===== config.mk =====
export PLATFORM = ihp-sg13g2
export DESIGN_NAME = data_mem_arbiter
export DESIGN_NICKNAME = d
export VERILOG_FILES = /design/src/rtl/data_mem_arb_pkg.sv /design/src/rtl/data_mem_arbiter_rr_arbiter2.sv /design/src/rtl/data_mem_arbiter.sv
export SDC_FILE = /design/constraint.sdc
export NUM_CORES = 1
export LEC_CHECK = 0
export BUFFER_PORTS_ARGS = -buffer_cell sg13g2_buf_2
export CORE_MARGIN = 18
export CORE_UTILIZATION = 52
export CTS_BUF_LIST = sg13g2_buf_8
export DETAILED_ROUTE_END_ITERATION = 7
export PLACE_DENSITY = 0.94
export SKIP_CTS_REPAIR_TIMING = 1
export SYNTH_ARGS = -nofsm -noshare
export SYNTH_HDL_FRONTEND = slang
export SYNTH_SLANG_ARGS = --single-unit

===== constraint.sdc =====
create_clock -name clk -period 1.17 [get_ports clk]
set_clock_uncertainty 0.1 [all_clocks]
set_input_delay 0.1755 -clock clk [delete_from_list [all_inputs] [get_ports clk]]
set_output_delay 0.1755 -clock clk [all_outputs]
set_load 0.01 [all_outputs]

===== src/rtl/data_mem_arb_pkg.sv =====
// Shared types and constants for the data-memory arbiter.
package data_mem_arb_pkg;

  localparam int DEF_ADDR_W    = 8;
  localparam int DEF_DATA_W    = 8;
  localparam int DEF_MEM_DEPTH = 32;

  // Port indices; the winner index is a single bit.
  localparam logic PORT_CPU = 1'b0;
  localparam logic PORT_AUX = 1'b1;

  typedef enum logic {
    IDLE   = 1'b0,
    ACCESS = 1'b1
  } state_t;

endpackage


===== src/rtl/data_mem_arbiter_rr_arbiter2.sv =====
// Combinational two-way round-robin pick: on a tie the port that was not
// granted last wins, otherwise the lone requester wins.
module rr_arbiter2
  import data_mem_arb_pkg::*;
(
  input  logic req0,
  input  logic req1,
  input  logic lastPort,
  output logic winner,
  output logic anyReq
);

  // Pick the winner index from the current requests and the last grant.
  always_comb begin
    anyReq = req0 | req1;
    winner = PORT_CPU;
    if (req0 && req1) begin
      winner = ~lastPort;
    end else if (req1) begin
      winner = PORT_AUX;
    end
  end

endmodule


===== src/rtl/data_mem_arbiter.sv =====
// Two-port arbiter/sequencer for the 32x8 single-port data memory.
//
// Handshake: a requester raises reqN with weN/addrN/wdataN stable and keeps
// them stable until it sees gntN. gntN is a one-cycle pulse marking the cycle
// the command drives the memory; the requester drops or renews reqN on the
// edge that ends that cycle. A read completes with a one-cycle rvalidN pulse
// on the following cycle, rdataN holding the data until the next read of that
// port. errN pulses together with gntN when addrN is beyond the memory depth.
module data_mem_arbiter
  import data_mem_arb_pkg::*;
#(
  parameter int ADDR_W    = DEF_ADDR_W,
  parameter int DATA_W    = DEF_DATA_W,
  parameter int MEM_DEPTH = DEF_MEM_DEPTH
) (
  input  logic              clk,
  input  logic              reset,
  input  logic              req0,
  input  logic              we0,
  input  logic [ADDR_W-1:0] addr0,
  input  logic [DATA_W-1:0] wdata0,
  output logic              gnt0,
  output logic              rvalid0,
  output logic [DATA_W-1:0] rdata0,
  output logic              err0,
  input  logic              req1,
  input  logic              we1,
  input  logic [ADDR_W-1:0] addr1,
  input  logic [DATA_W-1:0] wdata1,
  output logic              gnt1,
  output logic              rvalid1,
  output logic [DATA_W-1:0] rdata1,
  output logic              err1,
  output logic [ADDR_W-1:0] mem_address,
  output logic [DATA_W-1:0] mem_writeData,
  output logic              mem_MemWrite,
  output logic              mem_MemRead,
  input  logic [DATA_W-1:0] mem_readData,
  output state_t            dbgState
);

  localparam logic [ADDR_W:0] DEPTH_L = (ADDR_W + 1)'(MEM_DEPTH);

  state_t              state;
  state_t              nextState;
  logic                lastPort;
  logic                winner;
  logic                anyReq;
  logic                curPort;
  logic                curWe;
  logic [ADDR_W-1:0]   curAddr;
  logic [DATA_W-1:0]   curWdata;
  logic                inAccess;
  logic                inRange;
  logic                readDone0;
  logic                readDone1;

  rr_arbiter2 u_rr (
    .req0     (req0),
    .req1     (req1),
    .lastPort (lastPort),
    .winner   (winner),
    .anyReq   (anyReq)
  );

  // Reset gates the access cycle combinationally so no strobe escapes.
  assign inAccess  = (state == ACCESS) && !reset;
  assign inRange   = ({1'b0, curAddr} < DEPTH_L);
  assign readDone0 = inAccess && !curWe && (curPort == PORT_CPU);
  assign readDone1 = inAccess && !curWe && (curPort == PORT_AUX);
  assign dbgState  = state;

  // State register.
  always_ff @(posedge clk) begin
    if (reset) begin
      state <= IDLE;
    end else begin
      state <= nextState;
    end
  end

  // Next state: any request starts an access, every access returns to IDLE.
  always_comb begin
    nextState = IDLE;
    if (state == IDLE && anyReq) begin
      nextState = ACCESS;
    end
  end

  // Latch the winner's command and remember who was granted.
  always_ff @(posedge clk) begin
    if (reset) begin
      lastPort <= PORT_AUX;
      curPort  <= PORT_CPU;
      curWe    <= 1'b0;
      curAddr  <= '0;
      curWdata <= '0;
    end else if (state == IDLE && anyReq) begin
      lastPort <= winner;
      curPort  <= winner;
      curWe    <= (winner == PORT_AUX) ? we1    : we0;
      curAddr  <= (winner == PORT_AUX) ? addr1  : addr0;
      curWdata <= (winner == PORT_AUX) ? wdata1 : wdata0;
    end
  end

  // Drive the memory and the grant/error pulses during the access cycle.
  always_comb begin
    mem_address   = '0;
    mem_writeData = '0;
    mem_MemWrite  = 1'b0;
    mem_MemRead   = 1'b0;
    gnt0          = 1'b0;
    gnt1          = 1'b0;
    err0          = 1'b0;
    err1          = 1'b0;
    if (inAccess) begin
      mem_address   = curAddr;
      mem_writeData = curWdata;
      mem_MemWrite  = curWe && inRange;
      mem_MemRead   = !curWe && inRange;
      gnt0          = (curPort == PORT_CPU);
      gnt1          = (curPort == PORT_AUX);
      err0          = (curPort == PORT_CPU) && !inRange;
      err1          = (curPort == PORT_AUX) && !inRange;
    end
  end

  // Capture read data at the end of the access; out-of-range reads return 0.
  always_ff @(posedge clk) begin
    if (reset) begin
      rvalid0 <= 1'b0;
      rvalid1 <= 1'b0;
      rdata0  <= '0;
      rdata1  <= '0;
    end else begin
      rvalid0 <= readDone0;
      rvalid1 <= readDone1;
      if (readDone0) begin
        rdata0 <= inRange ? mem_readData : '0;
      end
      if (readDone1) begin
        rdata1 <= inRange ? mem_readData : '0;
      end
    end
  end

endmodule

After elaboration in Yosys (flattened, before gate mapping)
Index checks and enable logic that the tools add are counted.

storage, ports and cells
  register bits = 38
  output and inout bits = 41

operators by class
  magnitude comparators = 1
  multiplexer cells = 15
  bitwise gates (word level) = 4
  reduce and logical (&&, ||, !) cells = 13

operators with widths
  cell                number
  $mux 8              5
  $logic_and 1x1->1   10
  $mux 1              10
  $lt 8x6->1 const B  1
  $logic_not 1->1     3
  $not 1->1           3
  $or 1x1->1          1

Logic depth before layout (Yosys ltp)
Gate-level depths: netlist of the first run.

  depth in word-level cells = 4
  mapped depth = 5

Hierarchy
A second synthesis of the first run with hierarchy kept.

unflattened totals
  cell total of the unflattened synthesis = 219
  area, all modules = 3764.9 µm²

modules (own cells, without submodules)
  module            times used  cells each  area each (µm²)  seq. area each (µm²)
  data_mem_arbiter  1           216         3741.3           1861.6
  rr_arbiter2       1           3           23.6             0.0

Worst setup path after synthesis of the first run
No wires, ideal clock.

  path type = register -> output
  from = register state, in the netlist dbgState
  to = output port mem_address[0]
  arrival = 0.729 ns
  setup slack = 0.166 ns
  stages on the path, launching flop included = 6
  buffers on the path = 3
  cells stage by stage = dfrbpq_1 nand2b_1 buf_2 buf_2 buf_2 nor2_1

between the ends
  longest elaborated chain between the ends = 2

ends and longest elaborated chain
  item                    line                     source
  start, declared         data_mem_arbiter.sv:44   state_t state;
  start signal, assigned  data_mem_arbiter.sv:78   state <= nextState;
  $logic_and 1x1->1       data_mem_arbiter.sv:67   assign inAccess = (state == ACCESS) && !reset;
  $mux 8                  data_mem_arbiter.sv:117  if (inAccess) begin
  end, declared           data_mem_arbiter.sv:34   output logic [ADDR_W-1:0] mem_address,

No other way between the ends.

Worst setup path after layout of the first run
  from = register curAddr[7]
  to = output port err1

between the ends
  longest elaborated chain between the ends = 4

ends and longest elaborated chain
  item                    line                     source
  start, declared         data_mem_arbiter.sv:51   logic [ADDR_W-1:0] curAddr;
  start signal, assigned  data_mem_arbiter.sv:102  curAddr <= (winner == PORT_AUX) ? addr1 : addr0;
  $lt 8x6->1              data_mem_arbiter.sv:68   assign inRange = ({1'b0, curAddr} < DEPTH_L);
  $logic_not 1->1         data_mem_arbiter.sv:125  err1 = (curPort == PORT_AUX) && !inRange;
  $logic_and 1x1->1       data_mem_arbiter.sv:125
  $mux 1                  data_mem_arbiter.sv:117
  end, declared           data_mem_arbiter.sv:33   output logic err1,

No other way between the ends.

==> results.txt, run 1 <==
RD Place Congestion -> 0.5526
PD cells -> 603.1 nW/um^2
Slew Viols, Final -> 0
Synth-to-Final Area Change -> 37.07%
clock root buffer -> buf_8
Detail Placement HPWL -> 7.459 mm
die area -> 14860 um^2
fin crit period -> 1110 ps
GRT Util Overall -> 0.08416
Num CTS Buffers -> 9
Cell variety after synth -> 24
clock-pin slew on the worst setup and hold paths -> 30 ps
Max Cap Viol -> 0
DRC errors left -> 0
Worst-Margin Slew -> 291.1 ps
number of I/O pins -> 87
syn_area_per_cell -> 15.79 um^2
peak supply drop -> 4190 uV
Synth Flop Type -> dfrbpq_1
chip height -> 121.9 um
setup slack, reg-to-reg -> 120 ps
CORE AREA -> 7105 um^2
Seq cells post-synth -> 38
row count -> 22
H-tree Lvls -> 3
grt ovf -> 0
dpl ws -> 11.23 ps
placed cells -> 382
die width -> 121.9 um
antenna viol nets, final -> 0
total power -> 3.172 mW
final hold violations -> 0
ANT cells -> 0
final setup vio count -> 0
TritonCTS clock tree -> built
via count of the first global-routing pass -> 2297
fin nets -> 447
Rel. slew slack -> 0.8839
first-pass GRT wire length -> 13.80 mm
crit path DAT -> 830 ps
Longest Clk Path Bufs -> 2
Worst setup SP type -> flop
initial core utilization -> 0.5401
CP required -> 890 ps
tap cells -> 0
fraction of layout cells with a size suffix above 1 -> 0.2643
worst setup margin -> 59.74 ps
Vias -> 2307
mapped cell area -> 3837 um^2
drt pass-1 iters -> 4
vias per cell -> 5.753
largest net degree at the start of global routing -> 9
Util after Layout -> 0.7403
final wirelength -> 9.155 mm
Crit. End Element -> output pin
worst-path fanout max -> 8
Starting DRT DRC Count -> 179
Fill cells -> 340
post-DR wirelength/cell -> 22.83 um
cell count after synthesis -> 243
clock sink count -> 38
hold_ws -> 66.27 ps
fmax -> 0.9007 GHz
Pleak -> 146.1 nW
max-fanout violation count -> 0
hold crit path type -> in -> reg
worst-skew pair later-pin latency -> 170 ps
sequential cell area fraction in the yosys report -> 0.4851
initial antenna violation count -> 0
yosys warns -> 1
Tcrit/Tclk final -> 0.9489
Finished Layout Cells -> 401
port buffer count -> 86
WS Path Type -> reg -> out
status -> finished clean
==> registers in the layout, summed over array words and instances, names as in the netlist <==
| name | flops |
|---|---|
| lastPort | 1 |
| curPort | 1 |
| rvalid0 | 1 |
| curWdata | 8 |
| curAddr | 8 |
| dbgState | 1 |
| rdata1 | 8 |
| rvalid1 | 1 |
| rdata0 | 8 |
| curWe | 1 |
==> where the power goes <==
part / total [mW] / internal (mW) / switching [mW]
registers: 1.87 / 1.85 / 0.0236
logic: 0.394 / 0.158 / 0.236
clock network: 0.907 / 0.568 / 0.338
==> worst max-delay path: stages, from the launching register on <==
cell and delay (ps):
dfrbpq_1 180, nor3_2 170, buf_2 170, nor2_1 50, buf_2 90
==> layout make-up <==
class,count,area [um^2],area share
tie,38,275.8,0.05243
clock inverter,2,10.89,0.002070
clock buffer,9,212.3,0.04036
sequential,38,1865,0.3546
inverter,21,114.3,0.02173
timing repair buffer,135,1149,0.2184
multi-input combinational,158,1633,0.3105
==> placed cells by master, fill, tap and decap left out <==
cell type  count
a21oi_1       17
a221oi_1      34
and2_1        18
buf_1         45
buf_2         89
buf_4          1
buf_8          9
dfrbpq_1      36
dfrbpq_2       2
inv_1         23
nand2_1        1
nand2_2        1
nand2b_2       1
nand3_1        1
nand3b_1       3
nand4_1       16
nor2_1        24
nor2_2         1
nor2b_1        1
nor2b_2        1
nor3_1         1
nor3_2         1
o21ai_1       36
or2_1          1
tiehi         38
==> layer usage <==
metal | track usage | wire, um | share of wire | up-vias
Metal4 | 0 | 316 | 0.035 | 0
Metal5 | 0 | 0 | 0 | -
Metal2 | 0.2167 | 4802 | 0.52 | 1026
Metal1 | - | - | - | 1199
Metal3 | 0.1302 | 4036 | 0.44 | 82
==> logic make-up (layout without fill, tap and decap cells) <==
| family | after synthesis | count (layout) | synth area share |
|---|---|---|---|
| AOI/OAI and AO/OA | 87 | 87 | 0.2539 |
| and+or+nand+nor | 71 | 71 | 0.1702 |
| buffers and inverters | 46 | 167 | 0.08889 |
| DFF | 38 | 38 | 0.4851 |
| other | 1 | 38 | 0.001891 |
==> synthesized netlist by cell type, types with 2 or more instances <==
library cell / count / share of area
dfrbpq_1: 38 / 0.49
o21ai_1: 36 / 0.085
a221oi_1: 34 / 0.13
nor2_1: 24 / 0.045
inv_1: 21 / 0.030
and2_1: 18 / 0.043
a21oi_1: 17 / 0.040
nand4_1: 16 / 0.045
buf_1: 14 / 0.026
buf_2: 8 / 0.019
nand3b_1: 3 / 0.0099
buf_4: 2 / 0.0076
==> worst paths after layout <==
kind                   start  cells past startpoint        end
hold / removal         reset                      2   dbgState
hold reg to reg    rdata1[5]                      2  rdata1[5]
setup / recovery  curAddr[7]                      4       err1
setup reg to reg    dbgState                      4  rdata1[4]
==> through the flow <==
step,instance area [um^2],setup TNS [ps]
3_3_place_gp,4959,0
5_1_grt,5260,-1.363
3_5_place_dp,4959,0
4_1_cts,5182,-1315
6_report,5260,0
2_1_floorplan,4106,0
Power figures use the tool's default switching activity.
==> run 2: changes to the inputs <==
--- a/config.mk
+++ b/config.mk
@@ -5,12 +5,13 @@
 export SDC_FILE = /design/constraint.sdc
 export NUM_CORES = 1
 export LEC_CHECK = 0
-export BUFFER_PORTS_ARGS = -buffer_cell sg13g2_buf_2
+export BUFFER_PORTS_ARGS = -buffer_cell sg13g2_buf_4
 export CORE_MARGIN = 18
 export CORE_UTILIZATION = 52
 export CTS_BUF_LIST = sg13g2_buf_8
 export DETAILED_ROUTE_END_ITERATION = 7
 export PLACE_DENSITY = 0.94
+export SETUP_SLACK_MARGIN = 0.5
 export SKIP_CTS_REPAIR_TIMING = 1
 export SYNTH_ARGS = -nofsm -noshare
 export SYNTH_HDL_FRONTEND = slang
==> results.txt, run 2 (synthesis results as in run 1) <==
setup_tns -> 0 ps (unchanged)
clock root buffer -> buf_8
hold crit path type -> in -> reg
Util after Layout -> 0.9351 (+0.1948)
Detail Placement HPWL -> 8.191 mm (+9.8%)
die width -> 121.9 um (unchanged)
Tcrit/Tclk final -> 0.9554 (+0.006462)
worst-path fanout max -> 6 (-2)
DR WL Metal4 -> 1.704 mm (+440%)
status -> finished clean
CP required -> 890 ps (about the same)
port buffer count -> 86 (unchanged)
crit-path cells -> nand2b_2 > buf_2 > nor3_2 > buf_4
CORE AREA -> 7105 um^2 (unchanged)
die area -> 14860 um^2 (unchanged)
PD cells -> 531.9 nW/um^2 (-12%)
clock sink count -> 38 (unchanged)
drt pass-1 iters -> 5 (+1)
chip height -> 121.9 um (unchanged)
total power -> 3.534 mW (+11%)
number of I/O pins -> 87 (unchanged)
grt ovf -> 0 (unchanged)
Synth-to-Final Area Change -> 73.14%
DRC errors left -> 0 (unchanged)
initial core utilization -> 0.5401 (unchanged)
Metal3 Routed Length -> 5.370 mm (+33%)
WS Path Type -> reg -> out
Slew Viols, Final -> 0 (unchanged)
Finished Layout Cells -> 433 (+8.0%)
Buf+Inv Stages, Crit Path -> 2 (unchanged)
fin crit period -> 1118 ps (+7.561 ps)
Worst setup SP type -> flop
GRT Util Overall -> 0.09418 (+0.01002)
hold_ws -> 87.80 ps (+21.53 ps)
Critical Path Max Stage Delay -> 220 ps (+40 ps)
final hold violations -> 0 (unchanged)
placed cells -> 378 (-1.0%)
crit path DAT -> 840 ps (about the same)
TritonCTS clock tree -> built
tap cells -> 0 (unchanged)
Vias -> 2842 (+23%)
worst r2r src -> dbgState
commonest cells after routing, fill and taps aside -> buf_4 (72), buf_1 (42), buf_8 (40)
wl on Metal2 -> 6.851 mm (+43%)
worst-skew pair later-pin latency -> 170 ps (about the same)
ANT cells -> 0 (unchanged)
vias per cell -> 6.564 (+14%)
most common cell after layout, fill and taps aside -> buf_4
Max Cap Viol -> 0 (unchanged)
Pleak -> 116.7 nW (-20%)
Fill cells -> 153 (-55%)
antenna viol nets, final -> 0 (unchanged)
clock-pin slew on the worst setup and hold paths -> 30 ps (about the same)
initial antenna violation count -> 0 (unchanged)
H-tree Lvls -> 3 (unchanged)
peak supply drop -> 2423 uV (-42%)
register area -> 1900 um^2 (+1.8%)
Crit. Startpoint -> dbgState
Starting DRT DRC Count -> 344 (+92%)
Num CTS Buffers -> 9 (unchanged)
fmax -> 0.8946 GHz (-0.68%)
first-pass GRT wire length -> 15.13 mm (+9.7%)
delay-heaviest family, CP -> buffers and inverters
fraction of layout cells with a size suffix above 1 -> 0.4319 (+0.1675)
max-fanout violation count -> 0 (unchanged)
final wirelength -> 13.93 mm (+52%)
largest net degree at the start of global routing -> 9 (unchanged)
fin nets -> 474 (+6.0%)
CP max stage cell -> dfrbpq_2
RD Place Congestion -> 0.5352 (-3.1%)
Rel. slew slack -> 0.8995 (+0.01555)
Longest Clk Path Bufs -> 2 (unchanged)
final setup vio count -> 0 (unchanged)
Worst-Margin Slew -> 252.1 ps (-38.99 ps)
Crit. End Element -> output pin
footprint of the multi-input gates -> 1738 um^2 (+6.4%)
Hold Startpoint -> addr0[7]
row count -> 22 (unchanged)
via count of the first global-routing pass -> 2318 (+0.91%)
RSZ-0062 raised after global routing -> yes
post-DR wirelength/cell -> 32.18 um (+41%)
## run 2: cell types whose count changed in the layout (fill, tap and decap cells not counted), moves of 2 or more
cell and change:
inv_2 +2, dfrbpq_1 -19, buf_16 +3, buf_1 -3, buf_2 -75, buf_8 +31, buf_4 +71, nor2_2 +23
nor2_1 -23, dfrbpq_2 +19
## run 2: tightest hold or removal path, cell delays in order
cell and delay, ps:
buf_4 60, o21ai_1 40, a221oi_1 50
## run 2: metal layers
layer / vias up / global-route usage / share of wire
Metal1: 1258 / - / -
Metal2: 1353 / 0.2479 / 0.49
Metal3: 229 / 0.1395 / 0.39
Metal4: 2 / 0.002572 / 0.12
Metal5: - / 0 / 0.00043
## run 2: per-stage QoR
stage	area, um^2	worst slack, ps
floorplan	4487	227.3
global placement	5567	98.97
detailed placement	5567	56.05
finish	6644	52.18
CTS	5817	-95.81
global route	6644	-26.00
## run 2: layout make-up
type                       instances  area share
inverter                          21     0.02048
clock buffer                       9     0.03195
timing repair buffer             162      0.3528
tie                               38     0.04151
sequential                        38      0.2859
multi-input combinational        158      0.2616
clock inverter                     7    0.005735
## run 2: path summary, 6_finish.rpt
| kind | to | slack (ps) | depth (start not counted) |
|---|---|---|---|
| hold reg to reg | curWdata[7] | 230 | 2 |
| hold / removal | curAddr[7] | 90 | 3 |
| setup / recovery | err0 | 50 | 4 |
| setup reg to reg | rdata1[4] | 60 | 7 |
## run 2: where the power goes
group / switching, mW / total, mW / internal [mW]
Clock: 0.416 / 1.00 / 0.584
Combinational: 0.323 / 0.651 / 0.328
Sequential: 0.0306 / 1.88 / 1.85
==> run 3: changes to the inputs <==
--- a/config.mk
+++ b/config.mk
@@ -15,4 +15,5 @@
 export SKIP_CTS_REPAIR_TIMING = 1
 export SYNTH_ARGS = -nofsm -noshare
 export SYNTH_HDL_FRONTEND = slang
+export SYNTH_HIERARCHICAL = 1
 export SYNTH_SLANG_ARGS = --single-unit
==> constraint.sdc (replaced) <==
create_clock -name clk -period 1.15 [get_ports clk]
set_clock_uncertainty 0.1 [all_clocks]
set_input_delay 0.1725 -clock clk [delete_from_list [all_inputs] [get_ports clk]]
set_output_delay 0.1725 -clock clk [all_outputs]
set_load 0.01 [all_outputs]
==> results.txt, run 3 <==
Longest Clk Path Bufs -> 2 (unchanged)
post-DR wirelength/cell -> 28.23 um (-12%)
dpl ws -> 27.30 ps (-28.75 ps)
WS Path Type -> reg -> out
Starting DRT DRC Count -> 202 (-41%)
most common cell after layout, fill and taps aside -> buf_4
Hold Startpoint -> mem_readData[5]
number of I/O pins -> 87 (unchanged)
cell count after synthesis -> 219 (-9.9%)
peak supply drop -> 5937 uV (+150%)
synth top area cells -> dfrbpq_1 (49%), mux2_1 (8.2%), nor2_1 (7.7%)
syn_area_per_cell -> 17.19 um^2 (+8.9%)
Detail Placement HPWL -> 7.077 mm (-14%)
tap cells -> 0 (unchanged)
TritonCTS clock tree -> built
RD Place Congestion -> 0.5444 (+1.7%)
Buf+Inv Stages, Crit Path -> 2 (unchanged)
CP required -> 880 ps (about the same)
CORE AREA -> 7025 um^2 (-1.1%)
hold crit path type -> in -> reg
status -> finished, violations left
clock root buffer -> buf_8
Worst setup SP type -> flop
initial antenna violation count -> 0 (unchanged)
fin nets -> 455 (-4.0%)
Rel. slew slack -> 0.9297 (+0.03025)
row count -> 22 (unchanged)
setup slack, reg-to-reg -> -10 ps (-70 ps)
area leader, netlist -> dfrbpq_1
via count of the first global-routing pass -> 2027 (-13%)
chip height -> 121.1 um (-0.67%)
RSZ-0062 raised after global routing -> yes
worst setup margin -> -50.76 ps (-102.9 ps)
crit-path cells -> nor2b_2 > buf_1 > nand2_2 > nor2_2 > buf_4
Crit. End Element -> output pin
most frequent cell after synthesis -> nor2_1
commonest cells after routing, fill and taps aside -> buf_4 (68), buf_1 (49), buf_8 (42)
final hold violations -> 0 (unchanged)
vias per cell -> 5.697 (-13%)
port buffer count -> 86 (unchanged)
PD cells -> 546.9 nW/um^2 (+2.8%)
top cell type's share of synthesized area -> 0.4945 (+0.009351)
fraction of layout cells with a size suffix above 1 -> 0.4504 (+0.01849)
max-fanout violation count -> 0 (unchanged)
setup_tns -> -273.2 ps (-273.2 ps)
Vias -> 2353 (-17%)
Synth Flop Type -> dfrbpq_1
worst-path fanout max -> 6 (unchanged)
grt ovf -> 0 (unchanged)
failing checks -> negative setup slack
die area -> 14660 um^2 (-1.3%)
clock-pin slew on the worst setup and hold paths -> 30 ps (about the same)
largest net degree at the start of global routing -> 9 (unchanged)
delay-heaviest family, CP -> simple AND/OR/NAND/NOR gates
worst-skew pair later-pin latency -> 170 ps (about the same)
Fill cells -> 186 (+22%)
hold_ws -> 93.10 ps (+5.295 ps)
Worst-Margin Slew -> 176.2 ps (-75.84 ps)
fmax -> 0.8328 GHz
crit path DAT -> 930 ps (+90 ps)
final wirelength -> 11.66 mm (-16%)
GRT Util Overall -> 0.08384 (-0.01035)
final setup vio count -> 11 (+11)
sequential cell area fraction in the yosys report -> 0.4945 (+0.009351)
antenna viol nets, final -> 0 (unchanged)
ANT cells -> 0 (unchanged)
drt pass-1 iters -> 4 (-1)
Synth-to-Final Area Change -> 71.13%
yosys warns -> 4 (+3)
Tcrit/Tclk final -> 1.044
Num CTS Buffers -> 9 (unchanged)
Critical Path Max Stage Delay -> 200 ps (-20 ps)
DRC errors left -> 0 (unchanged)
worst r2r src -> dbgState
Cell variety after synth -> 23 (-4.2%)
Crit. Startpoint -> dbgState
fin crit period -> 1201 ps
mapped cell area -> 3765 um^2 (-1.9%)
most common library cells after synthesis -> nor2_1 (40), dfrbpq_1 (38), a21oi_1 (19), nor3_1 (18), mux2_1 (17)
first-pass GRT wire length -> 13.36 mm (-12%)
Pleak -> 116.6 nW (about the same)
CP max stage cell -> dfrbpq_2
H-tree Lvls -> 3 (unchanged)
clock sink count -> 38 (unchanged)
Slew Viols, Final -> 0 (unchanged)
initial core utilization -> 0.5359 (-0.004193)
Max Cap Viol -> 0 (unchanged)
die width -> 121.1 um (-0.67%)
Seq cells post-synth -> 38 (unchanged)
-- run 3: changes by cell type after synthesis, moves of 3 or more --
cell      change
o21ai_1      -20
buf_2         -5
inv_1        -19
mux2_1       +17
buf_8         +8
nand2_1       +3
nor3_1       +17
a221oi_1     -34
nor2_1       +16
buf_1         -9
-- run 3: cell families (layout without fill, tap and decap cells) --
kind of cell,after synthesis,after routing,synth area share
and+or+nand+nor,105,105,0.2458
other,1,38,0.001928
muxes,17,17,0.08193
AOI/OAI and AO/OA,35,35,0.08434
DFF,38,38,0.4945
buffers and inverters,23,180,0.09157
-- run 3: final timing paths --
check / endpoint / cells past startpoint
worst min register to register: curAddr[2] / 2
worst min-delay path: rdata1[5] / 3
worst max-delay path: mem_MemRead / 5
worst max register to register: rdata0[7] / 6
-- run 3: worst register-to-register path, stage delays in order (launching register included) --
cell and delay, ps:
dfrbpq_2 200, nor2b_2 180, buf_1 110, buf_1 100, buf_8 90, nand4_1 130
a21oi_1 120
-- run 3: metal layers --
layer | vias to the layer above | routed length [um] | global-route usage
Metal5 | - | 0 | 0
Metal4 | 0 | 568 | 0
Metal3 | 90 | 4883 | 0.1315
Metal2 | 1129 | 6207 | 0.2133
Metal1 | 1134 | - | -
-- run 3: power breakdown --
group          switching (mW)  internal, mW
Combinational           0.279         0.332
Clock                   0.396         0.590
Sequential             0.0394          1.89
Total                   0.714          2.81
-- run 3: metrics by stage --
step             util  instance area [um^2]  total power [mW]  std cells
2_1_floorplan       -                  4209             2.222        256
3_3_place_gp   0.7588                  5331             2.343        356
3_5_place_dp   0.7588                  5331             2.361        356
4_1_cts        0.7936                  5576             3.319        371
5_1_grt        0.9171                  6443             3.626        413
6_report       0.9171                  6443             3.524        413
-- run 3: final cells by class --
class	instances	area, um^2	share of cell area
clock buffer	9	212.3	0.03295
clock inverter	6	32.66	0.005069
inverter	2	29.03	0.004506
multi-input combinational	157	1715	0.2661
sequential	38	1903	0.2954
tie	38	275.8	0.04280
timing repair buffer	163	2275	0.3531
